[src/rtl/mod997_accum_if.sv]
// Term/result handshake bundle for mod997_accum.
// master: term producer + result consumer; slave: the accumulator.
interface mod997_accum_if #(
  parameter int W = 10
);
  logic         in_valid;
  logic         in_ready;
  logic [W-1:0] in_data;
  logic         in_last;
  logic         out_valid;
  logic         out_ready;
  logic [W-1:0] out_residue;
  logic [4:0]   out_count;
  logic         out_ovf;
  logic         out_err;

  modport master (
    output in_valid, in_data, in_last, out_ready,
    input  in_ready, out_valid, out_residue,
    input  out_count, out_ovf, out_err
  );

  modport slave (
    input  in_valid, in_data, in_last, out_ready,
    output in_ready, out_valid, out_residue,
    output out_count, out_ovf, out_err
  );
endinterface

[src/rtl/mod997_accum.sv]
// Accumulates partial residues mod MODULUS; ports: clk, rst_n, bus (slave).
// MOD997_RANGE_CHECK_EN: flag terms >= MODULUS in out_err, double reduce.
module mod997_accum #(
  parameter int MODULUS   = 997,
  parameter int W         = 10,
  parameter int MAX_TERMS = 17
) (
  input logic            clk,
  input logic            rst_n,
  mod997_accum_if.slave  bus
);

  typedef enum logic {ACC, DONE} state_t;

  localparam logic [W:0]   MOD_X  = (W+1)'(MODULUS);
  localparam logic [W-1:0] MOD_W  = W'(MODULUS);
  localparam logic [4:0]   LAST_C = 5'(MAX_TERMS - 1);

  state_t       state, state_d;
  logic [1:0]   rst_q;
  logic [W-1:0] acc;
  logic [4:0]   count;
  logic         ovf;
  logic         accept;
  logic         clr;
  logic         at_cap;
  logic [W:0]   sum;
  logic [W-1:0] sum1;
  logic [W-1:0] acc_n;

  // Release from reset only after two edges so the first accept is late.
  always_ff @(posedge clk or negedge rst_n) begin
    if (!rst_n) rst_q <= '0;
    else        rst_q <= {rst_q[0], 1'b1};
  end

  assign bus.in_ready    = (state == ACC) && rst_q[1];
  assign bus.out_valid   = (state == DONE);
  assign bus.out_residue = acc;
  assign bus.out_count   = count;
  assign bus.out_ovf     = ovf;

  assign accept = bus.in_valid && bus.in_ready;
  assign clr    = (state == DONE) && bus.out_ready;
  assign at_cap = (count == LAST_C);

  // acc < MODULUS, so one subtract leaves a value below 2^W.
  always_comb begin
    sum  = {1'b0, acc} + {1'b0, bus.in_data};
    sum1 = (sum >= MOD_X) ? W'(sum - MOD_X) : sum[W-1:0];
`ifdef MOD997_RANGE_CHECK_EN
    acc_n = (sum1 >= MOD_W) ? (sum1 - MOD_W) : sum1;
`else
    acc_n = sum1;
`endif
  end

  always_comb begin
    state_d = state;
    unique case (state)
      ACC: begin
        if (accept && (bus.in_last || at_cap)) state_d = DONE;
      end
      DONE: begin
        if (bus.out_ready) state_d = ACC;
      end
      default: state_d = ACC;
    endcase
  end

  always_ff @(posedge clk or negedge rst_n) begin
    if (!rst_n) state <= ACC;
    else        state <= state_d;
  end

  always_ff @(posedge clk or negedge rst_n) begin
    if (!rst_n) begin
      acc   <= '0;
      count <= '0;
      ovf   <= 1'b0;
    end else if (clr) begin
      acc   <= '0;
      count <= '0;
      ovf   <= 1'b0;
    end else if (accept) begin
      acc   <= acc_n;
      count <= count + 5'd1;
      ovf   <= !bus.in_last && at_cap;
    end
  end

`ifdef MOD997_RANGE_CHECK_EN
  logic err;

  always_ff @(posedge clk or negedge rst_n) begin
    if (!rst_n)      err <= 1'b0;
    else if (clr)    err <= 1'b0;
    else if (accept) err <= err | ({1'b0, bus.in_data} >= MOD_X);
  end

  assign bus.out_err = err;
`else
  assign bus.out_err = 1'b0;
`endif

endmodule

[src/flat_wrapper.sv]
// flat-port wrapper written by rule: the top's interface ports become plain ports
module mod997_accum_flat 
#(
  parameter int MODULUS   = 997,
  parameter int W         = 10,
  parameter int MAX_TERMS = 17
)
  (clk, rst_n, bus_in_valid, bus_in_data, bus_in_last, bus_out_ready, bus_in_ready, bus_out_valid, bus_out_residue, bus_out_count, bus_out_ovf, bus_out_err);
  mod997_accum_if #(.W(W)) bus_i ();
  input logic clk;
  input logic rst_n;
  input wire logic [$bits(bus_i.in_valid)-1:0] bus_in_valid;
  input wire logic [$bits(bus_i.in_data)-1:0] bus_in_data;
  input wire logic [$bits(bus_i.in_last)-1:0] bus_in_last;
  input wire logic [$bits(bus_i.out_ready)-1:0] bus_out_ready;
  output wire logic [$bits(bus_i.in_ready)-1:0] bus_in_ready;
  output wire logic [$bits(bus_i.out_valid)-1:0] bus_out_valid;
  output wire logic [$bits(bus_i.out_residue)-1:0] bus_out_residue;
  output wire logic [$bits(bus_i.out_count)-1:0] bus_out_count;
  output wire logic [$bits(bus_i.out_ovf)-1:0] bus_out_ovf;
  output wire logic [$bits(bus_i.out_err)-1:0] bus_out_err;
  assign bus_i.in_valid = bus_in_valid;
  assign bus_i.in_data = bus_in_data;
  assign bus_i.in_last = bus_in_last;
  assign bus_i.out_ready = bus_out_ready;
  assign bus_in_ready = bus_i.in_ready;
  assign bus_out_valid = bus_i.out_valid;
  assign bus_out_residue = bus_i.out_residue;
  assign bus_out_count = bus_i.out_count;
  assign bus_out_ovf = bus_i.out_ovf;
  assign bus_out_err = bus_i.out_err;
  mod997_accum #(.MODULUS(MODULUS), .W(W), .MAX_TERMS(MAX_TERMS)) u_core (.clk(clk), .rst_n(rst_n), .bus(bus_i));
endmodule
[config.mk]
export PLATFORM = asap7
export DESIGN_NAME = mod997_accum_flat
export DESIGN_NICKNAME = d
export VERILOG_FILES = /design/src/rtl/mod997_accum_if.sv /design/src/rtl/mod997_accum.sv /design/src/flat_wrapper.sv
export SDC_FILE = /design/constraint.sdc
export NUM_CORES = 1
export LEC_CHECK = 0
export BUFFER_PORTS_ARGS = -buffer_cell BUFx3_ASAP7_75t_R
export CAP_MARGIN = 40
export CORE_ASPECT_RATIO = 2
export CORE_MARGIN = 0.5
export CORE_UTILIZATION = 55
export CORNER = TC
export DETAILED_ROUTE_END_ITERATION = 10
export GPL_ROUTABILITY_DRIVEN = 1
export PLACE_DENSITY = 0.8
export SETUP_SLACK_MARGIN = 30.0
export SLEW_MARGIN = 0
export SYNTH_ARGS = -nofsm -noshare
export SYNTH_HDL_FRONTEND = slang
export SYNTH_SLANG_ARGS = --single-unit
[constraint.sdc]
# times in ps, capacitances in fF
create_clock -name clk -period 604 [get_ports clk]
set_input_delay 0 -clock clk [delete_from_list [all_inputs] [get_ports clk]]
set_output_delay 0 -clock clk [all_outputs]
set_load 5 [all_outputs]
== After elaboration in Yosys (flattened, before gate mapping) ==
Index checks and enable logic that the tools add are counted.

* Bits in registers: 19
* Output and inout bits: 19
* Logic and storage cells: 29

* $add $sub $neg: 3
* $lt $le $gt $ge: 1
* Equality and inequality tests: 1
* Multiplexer cells: 10
* Bitwise operators: 1
* Reduce and logical (&&, ||, !) cells: 8

{| class="wikitable"
|+ Operators by type and width
! kind !! count
|-
| 10-bit 2-to-1 mux || 3
|-
| 10-bit by 10-bit adder with 11-bit output || 1
|-
| 11-bit by 10-bit >= comparator with 1-bit output (second input constant) || 1
|-
| 5-bit 2-to-1 mux || 2
|-
| 10-bit subtractor (second input constant) || 1
|-
| 5-bit by 1-bit adder with 5-bit output (second input constant) || 1
|-
| 5-bit equality test (second input constant) || 1
|-
| 1-bit logical AND || 5
|-
| 1-bit 2-to-1 mux || 4
|-
| 1-bit one-hot mux with 2 select lines || 1
|-
| 2-bit nonzero test || 1
|-
| 1-bit zero test || 1
|-
| 1-bit logical OR || 1
|-
| 1-bit inverter || 1
|}

== Longest topological paths before layout ==
Gate-level depths: netlist (run 1).

* Depth in word-level cells: 6
* Gate-level depth with buffers: 14
* Gate-level depth less buffers: 13

== Worst setup path after synthesis (run 1) ==
No wires, ideal clock.

* Path kind: flip-flop to flip-flop
* Start point: register u_core.acc[0], in the netlist u_core.bus.out_residue[0]
* End point: register u_core.acc[5], in the netlist u_core.bus.out_residue[5]
* Library setup time: 22.1 ps
* Arrival: 472.2 ps
* Required time: 581.9 ps
* Path slack: 109.8 ps
* Stages on the path, launching flop included: 14
* Path buffers: 1
* Period minus slack after synthesis: 494.2 ps
* Cells stage by stage: DFFASRHQNx1 -> INVx2 -> AND2x2 -> FAx1 -> NAND2x1 -> AND2x2 -> AO221x2 -> OA211x2 -> AND4x2 -> AO21x1 -> BUFx6f -> OA21x2 -> XNOR2x1 -> AO32x1

* Cells in the longest elaborated chain, start to end: 5
* Elaborated cells between the ends (all ways): 6
* Classes of those cells: add/sub (2); order compare (1); mux (3)

{| class="wikitable"
|+ RTL lines
! item !! line !! RTL
|-
| start, declared || mod997_accum.sv:21 || <nowiki>logic [W-1:0] acc;</nowiki>
|-
| start signal, assigned || mod997_accum.sv:86 || <nowiki>acc <= acc_n;</nowiki>
|-
| 10-bit by 10-bit adder with 11-bit output * || mod997_accum.sv:49 || <nowiki>sum = {1'b0, acc} + {1'b0, bus.in_data};</nowiki>
|-
| 10-bit subtractor or 11-bit by 10-bit >= comparator with 1-bit output (tied branches) || mod997_accum.sv:50 || <nowiki>sum1 = (sum >= MOD_X) ? W'(sum - MOD_X) : sum[W-1:0];</nowiki>
|-
| 10-bit 2-to-1 mux * || mod997_accum.sv:50 ||
|-
| 10-bit 2-to-1 mux * || mod997_accum.sv:85 || <nowiki>end else if (accept) begin</nowiki>
|-
| 10-bit 2-to-1 mux * || mod997_accum.sv:81 || <nowiki>end else if (clr) begin</nowiki>
|}

Every way passes the cells marked *; elsewhere a longest branch is shown, timed or not. The select of a mux whose other input is x is not followed.
A chain may end at the register's enable or synchronous reset.

== Worst setup path in the final report (run 1) ==
Same ends and word-level chain as after synthesis.

==> results of run 1 <==
==> state kept, by name, indices dropped and copies added (netlist names) <==
register and flops:
u_core.bus.out_count 5, u_core.bus.out_ovf 1, u_core.bus.out_residue 10, u_core.bus.out_valid 1, u_core.rst_q 2
==> kinds of logic (layout without fill, tap and decap cells) <==
family | count (synthesis) | count (layout) | share of synthesized area
simple gates | 61 | 61 | 0.220
compound gates | 53 | 53 | 0.240
buf+inv | 34 | 76 | 0.0710
xor+xnor | 24 | 24 | 0.155
flops | 19 | 19 | 0.283
fa+ha+maj | 5 | 5 | 0.0286
other cells | 2 | 21 | 0.00343
==> stage by stage <==
stage	cell area (sq um)	power (mW)	utilization
floorplan	26.3	0.295	-
global placement	30.8	0.331	0.685
detailed placement	30.8	0.333	0.685
CTS	31.8	0.353	0.708
global route	31.8	0.366	0.708
finish	31.8	0.352	0.708
==> where the power goes <==
part,internal [mW],leakage [nW],switching [mW]
clock,0.00677,0.273,0.0116
combinational,0.132,18.7,0.135
sequential,0.0511,3.12,0.0159
total,0.189,22.1,0.162
==> area by class of cell <==
type	instances	area (sq um)
inverters	30	1.44
fillers	273	13.1
well taps	70	2.04
flip-flops and latches	19	7.20
clock buffers	4	0.292
multi-input cells	143	16.4
repair buffers	42	3.53
tie cells	21	0.919
==> Yosys cell counts (4+ instances only) <==
| master | number |
|---|---|
| XNOR2x2_ASAP7_75t_R | 15 |
| AO32x1_ASAP7_75t_R | 7 |
| DFFASRHQNx1_ASAP7_75t_R | 19 |
| OA21x2_ASAP7_75t_R | 9 |
| OR2x2_ASAP7_75t_R | 4 |
| OA211x2_ASAP7_75t_R | 6 |
| MAJx2_ASAP7_75t_R | 4 |
| AND2x2_ASAP7_75t_R | 13 |
| INVx1_ASAP7_75t_R | 24 |
| AO221x1_ASAP7_75t_R | 4 |
| AO21x1_ASAP7_75t_R | 13 |
| INVx2_ASAP7_75t_R | 5 |
| XNOR2x1_ASAP7_75t_R | 6 |
| NOR2x1_ASAP7_75t_R | 4 |
| OR3x1_ASAP7_75t_R | 5 |
| NAND2x1_ASAP7_75t_R | 17 |
| AND3x1_ASAP7_75t_R | 13 |
==> worst min-delay path by stage <==
stage / endpoint / slack [ps] / from
final: u_core.bus.out_ovf / 2 / bus_in_last
after global routing: u_core.bus.out_ovf / 0.1 / bus_in_last
after CTS: u_core.bus.out_residue[9] / 2 / bus_in_valid
after detailed placement: u_core.bus.out_residue[9] / 6 / rst_n
after global placement: u_core.bus.out_residue[9] / 6 / rst_n
after floorplan: u_core.bus.out_count[0] / -21 / rst_n
==> layer usage <==
metal | vias to the layer above | track usage
M3 | 97 | 0.283
M1 | 768 | -
M7 | - | 0
M5 | 0 | 0.0267
M2 | 1054 | 0.186
M6 | 0 | 0
M4 | 26 | 0.0116
==> placed cells by master (no fill, tap or decap) <==
master	instances
NAND2x1_ASAP7_75t_R	17
OR3x1_ASAP7_75t_R	5
AND4x2_ASAP7_75t_R	1
NOR2x1_ASAP7_75t_R	4
XNOR2x1_ASAP7_75t_R	6
AND3x1_ASAP7_75t_R	13
FAx1_ASAP7_75t_R	1
INVx5_ASAP7_75t_R	1
OAI21x1_ASAP7_75t_R	1
AND2x2_ASAP7_75t_R	13
AND5x1_ASAP7_75t_R	1
OAI22x1_ASAP7_75t_R	2
AOI21x1_ASAP7_75t_R	3
BUFx3_ASAP7_75t_R	32
MAJx2_ASAP7_75t_R	4
NAND3x1_ASAP7_75t_R	2
OA21x2_ASAP7_75t_R	9
AO22x1_ASAP7_75t_R	2
DFFASRHQNx1_ASAP7_75t_R	19
TIEHIx1_ASAP7_75t_R	20
AOI211x1_ASAP7_75t_R	1
AOI22x1_ASAP7_75t_R	2
XNOR2x2_ASAP7_75t_R	15
AO221x2_ASAP7_75t_R	2
TIELOx1_ASAP7_75t_R	1
INVx2_ASAP7_75t_R	5
OR2x2_ASAP7_75t_R	4
OA211x2_ASAP7_75t_R	6
AO32x1_ASAP7_75t_R	7
AO221x1_ASAP7_75t_R	4
OA22x2_ASAP7_75t_R	1
AND2x4_ASAP7_75t_R	1
AO21x1_ASAP7_75t_R	13
XOR2x2_ASAP7_75t_R	3
INVx1_ASAP7_75t_R	24
BUFx2_ASAP7_75t_R	14
==> repair_timing <==
item,4_1_cts,5_1_grt
endpoints found under the hold margin,33,0
hold buffers,10,0
setup buffers,0,0
==> critical path, delay by kind of cell, from the launching register on <==
family	cells	cell delay (ps)
DFF	1	83
AOI/OAI and AO/OA	5	179
buffers and inverters	1	24
and+or+nand+nor	4	129
adders and majority gates	1	73
xor gates and xnor gates	1	21
==> flow_results.org, run 1 <==
** Min path
- Hold Crit Class :: primary input to flip-flop
- Cell depth of the worst hold path :: 5

** Clock network
- The tree is rooted in a BUFx2_ASAP7_75t_R.
- Post-cts sizing count :: 0
- The clock passes through at most 2 buffers.
- The clock drives 19 sinks.
- The later pin in the worst-skew pair is clocked with a latency of 46 ps.
- In this run, CTS created clock tree buffers numbering 3.
- Clock-pin slew was measured on the worst setup and hold paths at 33 ps.
- Total number of H-tree levels :: 1
- TritonCTS built the clock tree.

** Placed design
- At the placement stage, the worst setup path has a slack of 82.8 ps.
- Once detailed placement completed, the half-perimeter wirelength came to 403 um.
- Input and output buffers added on the ports amount to 32.
- Global placer's final weighted congestion :: 0.522
- Placed Instances :: 315

** Critical path
- Critical path fanouts, max :: 10
- The worst register-to-register path begins at u_core.bus.out_residue[0].
- The critical path starts at u_core.bus.out_residue[0].
- The worst setup path is captured at a flip-flop.
- Data on the critical path is required at its endpoint by 637 ps.
- Path type of the worst setup path :: flip-flop to flip-flop
- The slowest stage of the critical path belongs to the cell DFFASRHQNx1_ASAP7_75t_R.
- For this run, the slowest stage of the critical path takes 83 ps.
- Slack of the worst reg-to-reg path :: 78 ps
- Terminus of the critical flop-to-flop path :: u_core.bus.out_residue[5]
- Counting cells, the worst reg-to-reg path comes to 12.
- Among the stages of the critical path, the cell type that occurs most often is AND2x2_ASAP7_75t_R.
- Crit path capture :: u_core.bus.out_residue[5]
- Sort of element at the start of the critical path :: flip-flop
- Data arrives at the worst endpoint at 559 ps.
- Cell Chain, Critical Path :: INVx2, AND2x2, FAx1, NAND2x1, AND2x2, AO221x2, OA211x2, AND4x2, AO21x1, OA21x2, XNOR2x1, AO32x1

** Drt
- Via Count :: 1945
- Routed M2 length :: 136 um
- The highest metal layer carrying signal wires in the routed design is M5.
- Total length of routed wires :: 502 um
- The routed design uses 35 um of M4 wire.
- The detailed router finished its first iteration with 52 violations.
- In this run the remaining antenna-violating nets after routing total 0.
- Using the TritonRoute via totals, the vias-per-cell ratio works out to 5.91.
- The pre-antenna-repair detailed-routing pass consisted of 4 iterations.
- Wire segments on M3 add up to 314 um in the final route.
- For this run, design rule violations remaining after detail routing come to 0.
- After detailed routing, the average wire length per cell comes to 1.53 um.

** Timing
- Final TNS setup :: 0 ps
- Hold is met by 2.49 ps.
- The final hold violation count came to 0.
- Number of setup violations in the final report :: 0
- Across the routed clock network, the largest skew measured is 3.81 ps.
- Slew at the pin with the worst max-slew slack :: 98.0 ps
- Portion of the clock cycle consumed by the worst path in the final layout :: 0.871
- In the post-route analysis, the smallest setup slack over all paths is 77.7 ps.
- Max-slew violation total from the final report :: 0
- Relative slew slack :: 0.694
- RSZ-0062 raised after global routing :: no
- Achievable clock frequency :: 1900 MHz
- The worst path needs 526 ps of the cycle, external delays included.

** Layout
- Final antenna diode count :: 0
- Number of nets in the layout :: 276
- Fraction of layout instances using a drive strength above 1 :: 0.429
- The finished layout holds 329 standard cells, fillers aside.
- Layout area overhead :: 24.8%

** Yosys
- Flip-flop and latch count after synthesis :: 19
- The share of synthesized area in the top cell type comes to 0.283.
- Count of unique library cells instantiated by Yosys :: 36
- For this run, asynchronously set or reset flops after synthesis account for 1.00.
- Number of instances in the synthesized netlist :: 198
- After synthesis the cells add up to 25.5 sq um.
- The largest total area in the synthesized netlist belongs to DFFASRHQNx1_ASAP7_75t_R.
- Ys Warns :: 1
- Among all flip-flop cells after synthesis, the most frequent one is DFFASRHQNx1_ASAP7_75t_R.
- The average instance in the mapped netlist occupies 0.129 sq um.
- Of the synthesized area, sequential elements account for 0.283.
- Cell types occupying the most area after synthesis :: DFFASRHQNx1_ASAP7_75t_R 28%, XNOR2x2_ASAP7_75t_R 9.4%, NAND2x1_ASAP7_75t_R 5.8%, AND2x2_ASAP7_75t_R 4.5%, AND3x1_ASAP7_75t_R 4.5%

** Job
- Max-capacitance violation count :: 0

** Global routing
- Vias in the first global route :: 1970
- For this run, the total global-route usage over all layers was measured as 0.108.
- Maximum number of pins on one net before global-route repair :: 20
- First-pass GRT wire length :: 844 um
- Global routing finished with a remaining overflow of 0.

** Floorplan
- Height of the die :: 10.6 um
- Standard cell core area :: 44.9 sq um
- The die is 5.81 um wide.
- The initial utilization of the core area, before any placement, comes to 0.567.
- Die area :: 61.7 sq um
- Count of boundary I/O pins :: 34
- The floorplan has 35 rows.

** Pwr
- Summed over all cells, the static leakage comes to 22.1 nW.
- Power Dens Cells :: 11100 nW/um^2
- The worst-case IR drop observed on VDD is 4.85 mV.

** Status
- The run finished with clean final reports.
Note: power is estimated with default switching activity, not from simulation.
==> run 2: changes to the inputs <==
--- a/config.mk
+++ b/config.mk
@@ -8,7 +8,7 @@
 export BUFFER_PORTS_ARGS = -buffer_cell BUFx3_ASAP7_75t_R
 export CAP_MARGIN = 40
 export CORE_ASPECT_RATIO = 2
-export CORE_MARGIN = 0.5
+export CORE_MARGIN = 1.5
 export CORE_UTILIZATION = 55
 export CORNER = TC
 export DETAILED_ROUTE_END_ITERATION = 10
==> flow_results.org, run 2 (synthesized netlist as in run 1, its figures left out) <==
** Status
- Outcome :: complete, no violations

** Pwr
- Standby leakage power :: 22.1 nW (-0.31%)
- The internal power component is 0.189 mW (about the same).
- The switching power total is 0.164 mW (+1.0%).
- The switching fraction of total power came to 0.464 (+0.00266).
- The fraction of power consumed by sequential logic was 0.190 (about the same).
- The power density over the cells came to 11100 nW/um^2 (+0.70%).
- Relative contribution of combinational cells to total power :: 0.758 (about the same)
- The clock group share of total power is 0.053 (about the same).
- The worst-case vdd ir drop is 4.00 mV (-17%).

** Placed design
- Number of buffers inserted by port buffering :: 32 (unchanged)
- The final weighted congestion in routability-driven placement was 0.561 (+7.5%).
- Detailed placement HPWL :: 441 um (+9.3%)

** Drt
- The post-route antenna net violation count came to 0 (unchanged).
- The number of optimization iterations in the first detailed-route pass came to 2 (-2).
- Total length of routed wires :: 538 um (+7.2%)
- The post-detailed-route via-to-cell ratio came to 5.94 (+0.41%).
- The routed length per placed instance is 1.64 um (+7.5%).
- The remaining design rule violation count is 0 (unchanged).
- The violation count after the first detailed-route iteration is 51 (-1.9%).
- Via Count :: 1947 (+0.10%)

** Timing
- RSZ-0062 raised after global routing :: no
- The final critical-path share of the clock period is 0.876 (+0.00453).
- The setup skew after layout was 4.86 ps (+1.06 ps).
- The max-slew violation count came to 0 (unchanged).
- Time the worst path needs with I/O delays and setup :: 529 ps (+2.74 ps)
- The slew of the pin with the lowest slew margin came to 98.5 ps (+0.530 ps).
- Relative slew slack :: 0.692 (-0.00166)
- Final TNS setup :: 0 ps (unchanged)
- Final-report hold violation count :: 0 (unchanged)
- The highest attainable clock frequency was 1890 MHz (-0.52%).
- The final setup violation count is 0 (unchanged).

** Clock network
- The number of buffers created by CTS was 3 (unchanged).
- Clock tree from TritonCTS :: built
- Post CTS Setup Buffer Count :: 0 (unchanged)
- The latest clock arrival within the worst-skew pair was 47 ps (about the same).
- CTS Sinks :: 19 (unchanged)
- The H-tree depth was 1 (unchanged).
- CTS Root Cell :: BUFx2_ASAP7_75t_R
- Number of buffers on the longest clock path :: 2 (unchanged)
- Clock-pin slew reported for the worst setup and hold paths after clock tree synthesis :: 35 ps (+2 ps)

** Layout
- The utilization of the core after routing is 0.706 (-0.00162).
- Highest-count cells in the layout ignoring fill and taps :: 32 x BUFx3_ASAP7_75t_R, 24 x INVx1_ASAP7_75t_R, 20 x TIEHIx1_ASAP7_75t_R
- Most frequent standard cell in the layout excluding fill and tap cells :: BUFx3_ASAP7_75t_R
- Relative to the synthesized area, the layout overhead comes to 24.6%.
- Number of nets in the layout :: 275 (-0.36%)
- Fraction of layout instances using a drive strength above 1 :: 0.426 (-0.00221)
- The number of flip-flops in the largest register came to 10 (unchanged).
- The number of antenna repair diodes came to 0 (unchanged).
- Fill count :: 276 (+1.1%)

** Floorplan
- Number of placement rows :: 35 (unchanged)
- The vertical die dimension was 12.6 um (+19%).
- Count of boundary I/O pins :: 34 (unchanged)
- Die area :: 98.6 sq um (+60%)
- Standard cell core area :: 44.9 sq um (unchanged)
- Initial Utilization :: 0.567 (unchanged)
- The chip width was 7.81 um (+34%).

** Critical path
- Terminus of the critical flop-to-flop path :: u_core.bus.out_residue[2]
- The worst setup path is launched from a flip-flop.
- Worst reg2reg path startpoint :: u_core.bus.out_residue[0]
- Path type of the worst setup path :: flip-flop to flip-flop
- The signal arrival time at the worst endpoint came to 561 ps (+2 ps).
- Endpoint type of the worst setup path :: flip-flop
- Critical path fanouts, max :: 10 (unchanged)
- Data required, critical path :: 636 ps (about the same)
- Worst reg-to-reg path cell count :: 13 (+1)
- Slack of the worst reg-to-reg path :: 75 ps (-3 ps)

** Min path
- Cell depth of the worst hold path :: 4 (-1)
- The worst hold path terminates at u_core.bus.out_count[3].
- Hold path startpoint :: bus_out_ready
- Hold Crit Class :: primary input to flip-flop

** Global routing
- First-pass GRT wire length :: 872 um (+3.3%)
- The number of global-route vias before repair was 1982 (+0.61%).
- The maximum number of pins on one net before global-route repair came to 20 (unchanged).
- Total routing usage reported by global routing :: 0.0672 (-0.0406)
- Total global routing overflow :: 0 (unchanged)

** Job
- The max-cap check violation count is 0 (unchanged).
==> run 2: cell count changes in the layout (fill, tap and decap cells not counted) <==
| cell | before | now |
|---|---|---|
| BUFx2_ASAP7_75t_R | 14 | 13 |
==> run 2: worst max-delay path by stage <==
stage / slack (ps) / endpoint / from / cells past startpoint
final: 75 / u_core.bus.out_residue[2] / u_core.bus.out_residue[0] / 13
after global routing: 63 / u_core.bus.out_residue[5] / u_core.bus.out_residue[0] / 12
after CTS: 79 / u_core.bus.out_residue[5] / u_core.bus.out_residue[0] / 12
after detailed placement: 80 / u_core.bus.out_residue[5] / u_core.bus.out_residue[0] / 12
after global placement: 87 / u_core.bus.out_residue[5] / u_core.bus.out_residue[0] / 12
after floorplan: 110 / u_core.bus.out_residue[5] / u_core.bus.out_residue[0] / 13
==> run 2: critical path: stages, from the launching register on <==
cell                     delay, ps
DFFASRHQNx1_ASAP7_75t_R         81
INVx2_ASAP7_75t_R               21
AND2x2_ASAP7_75t_R              26
FAx1_ASAP7_75t_R                40
XNOR2x1_ASAP7_75t_R             36
XNOR2x2_ASAP7_75t_R             42
AND2x2_ASAP7_75t_R              25
AO221x2_ASAP7_75t_R             39
OA211x2_ASAP7_75t_R             38
AND4x2_ASAP7_75t_R              24
AO21x1_ASAP7_75t_R              52
NAND2x1_ASAP7_75t_R             32
XNOR2x1_ASAP7_75t_R             25
AO32x1_ASAP7_75t_R              29
==> run 2: cell type report <==
type	instances	area (sq um)	area share
timing repair buffer	41	3.46	0.109
tie	21	0.919	0.0290
sequential	19	7.20	0.227
inverter	30	1.44	0.0455
clock buffer	4	0.292	0.00919
tap	70	2.04	0.0643
multi-input combinational	143	16.4	0.516
==> run 2: layer usage <==
layer  routed length [um]  up-vias  track usage
M2                    151     1072        0.113
M6                      0        0            0
M4                     38       22       0.0146
M7                      0        -            0
M1                      -      766            -
M3                    331       87        0.170
M5                     17        0       0.0181
==> run 2: power by group through the flow <==
stage / clock network [mW] / logic (mW) / registers, mW
3_5_place_dp: 0 / 0.266 / 0.0681
6_report: 0.0186 / 0.268 / 0.0671
5_1_grt: 0.0197 / 0.278 / 0.0682
3_3_place_gp: 0 / 0.264 / 0.0679
4_1_cts: 0.0183 / 0.268 / 0.0670
2_1_floorplan: 0 / 0.229 / 0.0659
==> run 2: stage by stage <==
step | hold slack [ps] | std cells | cell area [sq um] | setup WS [ps] | power [mW]
2_1_floorplan | -21.2 | 217 | 26.3 | 110 | 0.295
3_3_place_gp | 6.72 | 315 | 30.8 | 86.9 | 0.332
3_5_place_dp | 6.10 | 315 | 30.8 | 80.4 | 0.334
4_1_cts | 1.12 | 328 | 31.7 | 78.6 | 0.354
5_1_grt | 1.85 | 328 | 31.7 | 63.0 | 0.366
6_report | 2.22 | 328 | 31.7 | 74.9 | 0.354
==> run 2: what timing repair did <==
item                      CTS  global route
hold endpoints to repair   33             0
hold buffers                9             0
resized for setup           0             0
==> run 3: changes to the inputs <==
--- a/config.mk
+++ b/config.mk
@@ -14,6 +14,7 @@
 export DETAILED_ROUTE_END_ITERATION = 10
 export GPL_ROUTABILITY_DRIVEN = 1
 export PLACE_DENSITY = 0.8
+export RECOVER_POWER = 100
 export SETUP_SLACK_MARGIN = 30.0
 export SLEW_MARGIN = 0
 export SYNTH_ARGS = -nofsm -noshare
==> flow_results.org, run 3 (synthesized netlist as in run 1, its figures left out) <==
** Layout
- The number of antenna repair diodes is 0 (unchanged).
- Highest-count cells in the layout ignoring fill and taps :: 29 x INVx1_ASAP7_75t_R, 27 x BUFx2_ASAP7_75t_R, 20 x TIEHIx1_ASAP7_75t_R
- The share of layout cells above drive strength 1 is 0.407 (-0.0194).
- Relative to the synthesized area, the layout overhead comes to 23.5%.
- Largest register FFs :: 10 (unchanged)
- The count of nets after finishing came to 275 (unchanged).
- The library cell used most frequently in the layout, excluding fill and tap cells, is INVx1_ASAP7_75t_R.

** Timing
- Max-slew violation total from the final report :: 0 (unchanged)
- The final hold violation count is 0 (unchanged).
- The setup TNS was 0 ps (unchanged).
- Portion of the clock cycle consumed by the worst path in the final layout :: 0.891 (+0.0152)
- Minimum setup slack in the final design :: 65.8 ps (-9.17 ps)
- The remaining max-slew budget at the tightest pin came to 0.692 (unchanged).
- Slew at the pin with the worst max-slew slack :: 98.5 ps (unchanged)
- Time the worst path needs with I/O delays and setup :: 538 ps (+9.17 ps)
- Achievable clock frequency :: 1860 MHz (-1.7%)
- The setup skew after layout came to 4.86 ps (+0.00132 ps).
- The final setup violation count came to 0 (unchanged).
- RSZ-0062 raised after global routing :: no

** Drt
- Post-detailed-route via-to-cell ratio :: 5.95 (+0.26%)
- Via Count :: 1952 (+0.26%)
- DR DRC count :: 0 (unchanged)
- The violation count after the first detailed-route iteration is 51 (unchanged).
- Number of antenna-violating nets in the routed design :: 0 (unchanged)
- Total length of routed wires :: 539 um (+0.19%)
- Final routed wire length divided by cell count :: 1.64 um (+0.19%)
- The number of optimization iterations in the first detailed-route pass was 2 (unchanged).

** Critical path
- The maximum fanout encountered on the critical timing path was 10 (unchanged).
- Cell Chain, Critical Path :: INVx1, AND2x2, FAx1, NAND2x1, AND2x2, AO221x2, OA211x2, AND4x2, AO21x1, OA21x2, XNOR2x1, AO32x1
- The kind of cell with the highest combined delay along the critical path is compound AO/OA/AOI/OAI gates.
- Arr. time, crit path :: 572 ps (+11 ps)
- The worst setup path is captured at a flip-flop.
- The cell that appears most often on the critical path is AND2x2_ASAP7_75t_R.
- The required arrival time at the worst endpoint is 638 ps (+2 ps).
- Critical Path Max Stage Delay :: 81 ps (about the same)
- Path type of the worst setup path :: flip-flop to flip-flop
- CP Buf/Inv Count :: 1 (unchanged)
- Sort of element at the start of the critical path :: flip-flop
- The slowest stage of the critical path belongs to the cell DFFASRHQNx1_ASAP7_75t_R.

** Placed design
- The total of buffers placed on input and output ports is 32 (unchanged).
- The post-DP HPWL came to 441 um (unchanged).
- Worst slack after detailed placement :: 80.4 ps (unchanged)
- Global placer's final weighted congestion :: 0.561 (unchanged)

** Floorplan
- The chip width came to 7.81 um (unchanged).
- Standard cell core area :: 44.9 sq um (unchanged)
- Count of boundary I/O pins :: 34 (unchanged)
- Number of placement rows :: 35 (unchanged)
- The vertical die dimension was 12.6 um (unchanged).
- The area of the die came to 98.6 sq um (unchanged).
- Initial Utilization :: 0.567 (unchanged)

** Global routing
- First-pass GRT wire length :: 872 um (unchanged)
- The maximum number of pins on one net before global-route repair was 20 (unchanged).
- The number of global-route vias before repair is 1982 (unchanged).
- Total routing usage reported by global routing :: 0.0672 (unchanged)
- The overall overflow remaining after global route was 0 (unchanged).

** Pwr
- The power density over the cells is 11100 nW/um^2 (-0.54%).
- The worst-case vdd ir drop was 3.99 mV (-0.26%).
- Standby leakage power :: 21.3 nW (-3.4%)

** Clock network
- Clock tree from TritonCTS :: built
- The latest clock arrival within the worst-skew pair was 47 ps (about the same).
- CTS Sinks :: 19 (unchanged)
- The H-tree depth was 1 (unchanged).
- Clock-pin slew reported for the worst setup and hold paths after clock tree synthesis :: 35 ps (about the same)
- The number of buffers created by CTS came to 3 (unchanged).
- CTS Root Cell :: BUFx2_ASAP7_75t_R
- Number of buffers on the longest clock path :: 2 (unchanged)

** Status
- The flow ran to the end, and the final reports show no timing, DRC or antenna violations.

** Min path
- The min-delay analysis places its worst path in the category primary input to flip-flop.

** Job
- The max-cap check violation count is 0 (unchanged).
-- run 3: cell count changes in the layout (fill, tap and decap cells not counted) --
cell and change:
BUFx2_ASAP7_75t_R +14, BUFx3_ASAP7_75t_R -14, INVx1_ASAP7_75t_R +5, INVx2_ASAP7_75t_R -5
-- run 3: report_power, final --
part	total (mW)	leakage (nW)	switching [mW]	internal, mW
clock	0.0186	0.273	0.0118	0.00678
combinational	0.264	17.9	0.136	0.128
sequential	0.0661	3.12	0.0150	0.0510
total	0.349	21.3	0.163	0.186
-- run 3: layer usage --
layer / routed length (um) / global-route usage
M2: 151 / 0.113
M3: 331 / 0.170
M4: 38 / 0.0146
M5: 16 / 0.0181
M6: 0 / 0
M7: 0 / 0
-- run 3: metrics by stage --
step | hold WS, ps | instances | area [sq um] | util | total power, mW
global route | 1.85 | 328 | 31.4 | 0.700 | 0.361
CTS | 1.12 | 328 | 31.7 | 0.706 | 0.354
floorplan | -21.2 | 217 | 26.3 | - | 0.295
detailed placement | 6.10 | 315 | 30.8 | 0.685 | 0.334
finish | 2.43 | 328 | 31.4 | 0.700 | 0.349
global placement | 6.72 | 315 | 30.8 | 0.685 | 0.332
-- run 3: repair_timing --
action                                 in CTS  in global routing
endpoints found under the hold margin      33                  0
hold buffers                                9                  0
setup buffers                               0                  0
resized for setup                           0                  0
-- run 3: worst register-to-register path, stage delays in order (launching register included) --
cell and delay (ps):
DFFASRHQNx1_ASAP7_75t_R 81, INVx1_ASAP7_75t_R 33, AND2x2_ASAP7_75t_R 30, FAx1_ASAP7_75t_R 74, NAND2x1_ASAP7_75t_R 36, AND2x2_ASAP7_75t_R 29, AO221x2_ASAP7_75t_R 25, OA211x2_ASAP7_75t_R 34
AND4x2_ASAP7_75t_R 40, AO21x1_ASAP7_75t_R 59, OA21x2_ASAP7_75t_R 39, XNOR2x1_ASAP7_75t_R 21, AO32x1_ASAP7_75t_R 24
-- run 3: final timing paths --
path | slack, ps | from | to | cells past startpoint
worst max-delay path | 66 | u_core.bus.out_residue[0] | u_core.bus.out_residue[5] | 12
min in group asynchronous | 5 | rst_n | u_core.bus.out_residue[8] | 4
worst max register to register | 66 | u_core.bus.out_residue[0] | u_core.bus.out_residue[5] | 12
worst min-delay path | 2 | bus_out_ready | u_core.bus.out_count[3] | 4
worst min register to register | 49 | u_core.rst_q[0] | u_core.rst_q[1] | 1
max in group asynchronous | 575 | rst_n | u_core.bus.out_residue[5] | 4
-- run 3: cell type report --
type / instances / area, sq um
clock buffer: 4 / 0.292
fill: 287 / 13.5
inverter: 30 / 1.37
multi-input combinational: 143 / 16.4
sequential: 19 / 7.20
tap: 70 / 2.04
tie: 21 / 0.919
timing repair buffer: 41 / 3.25
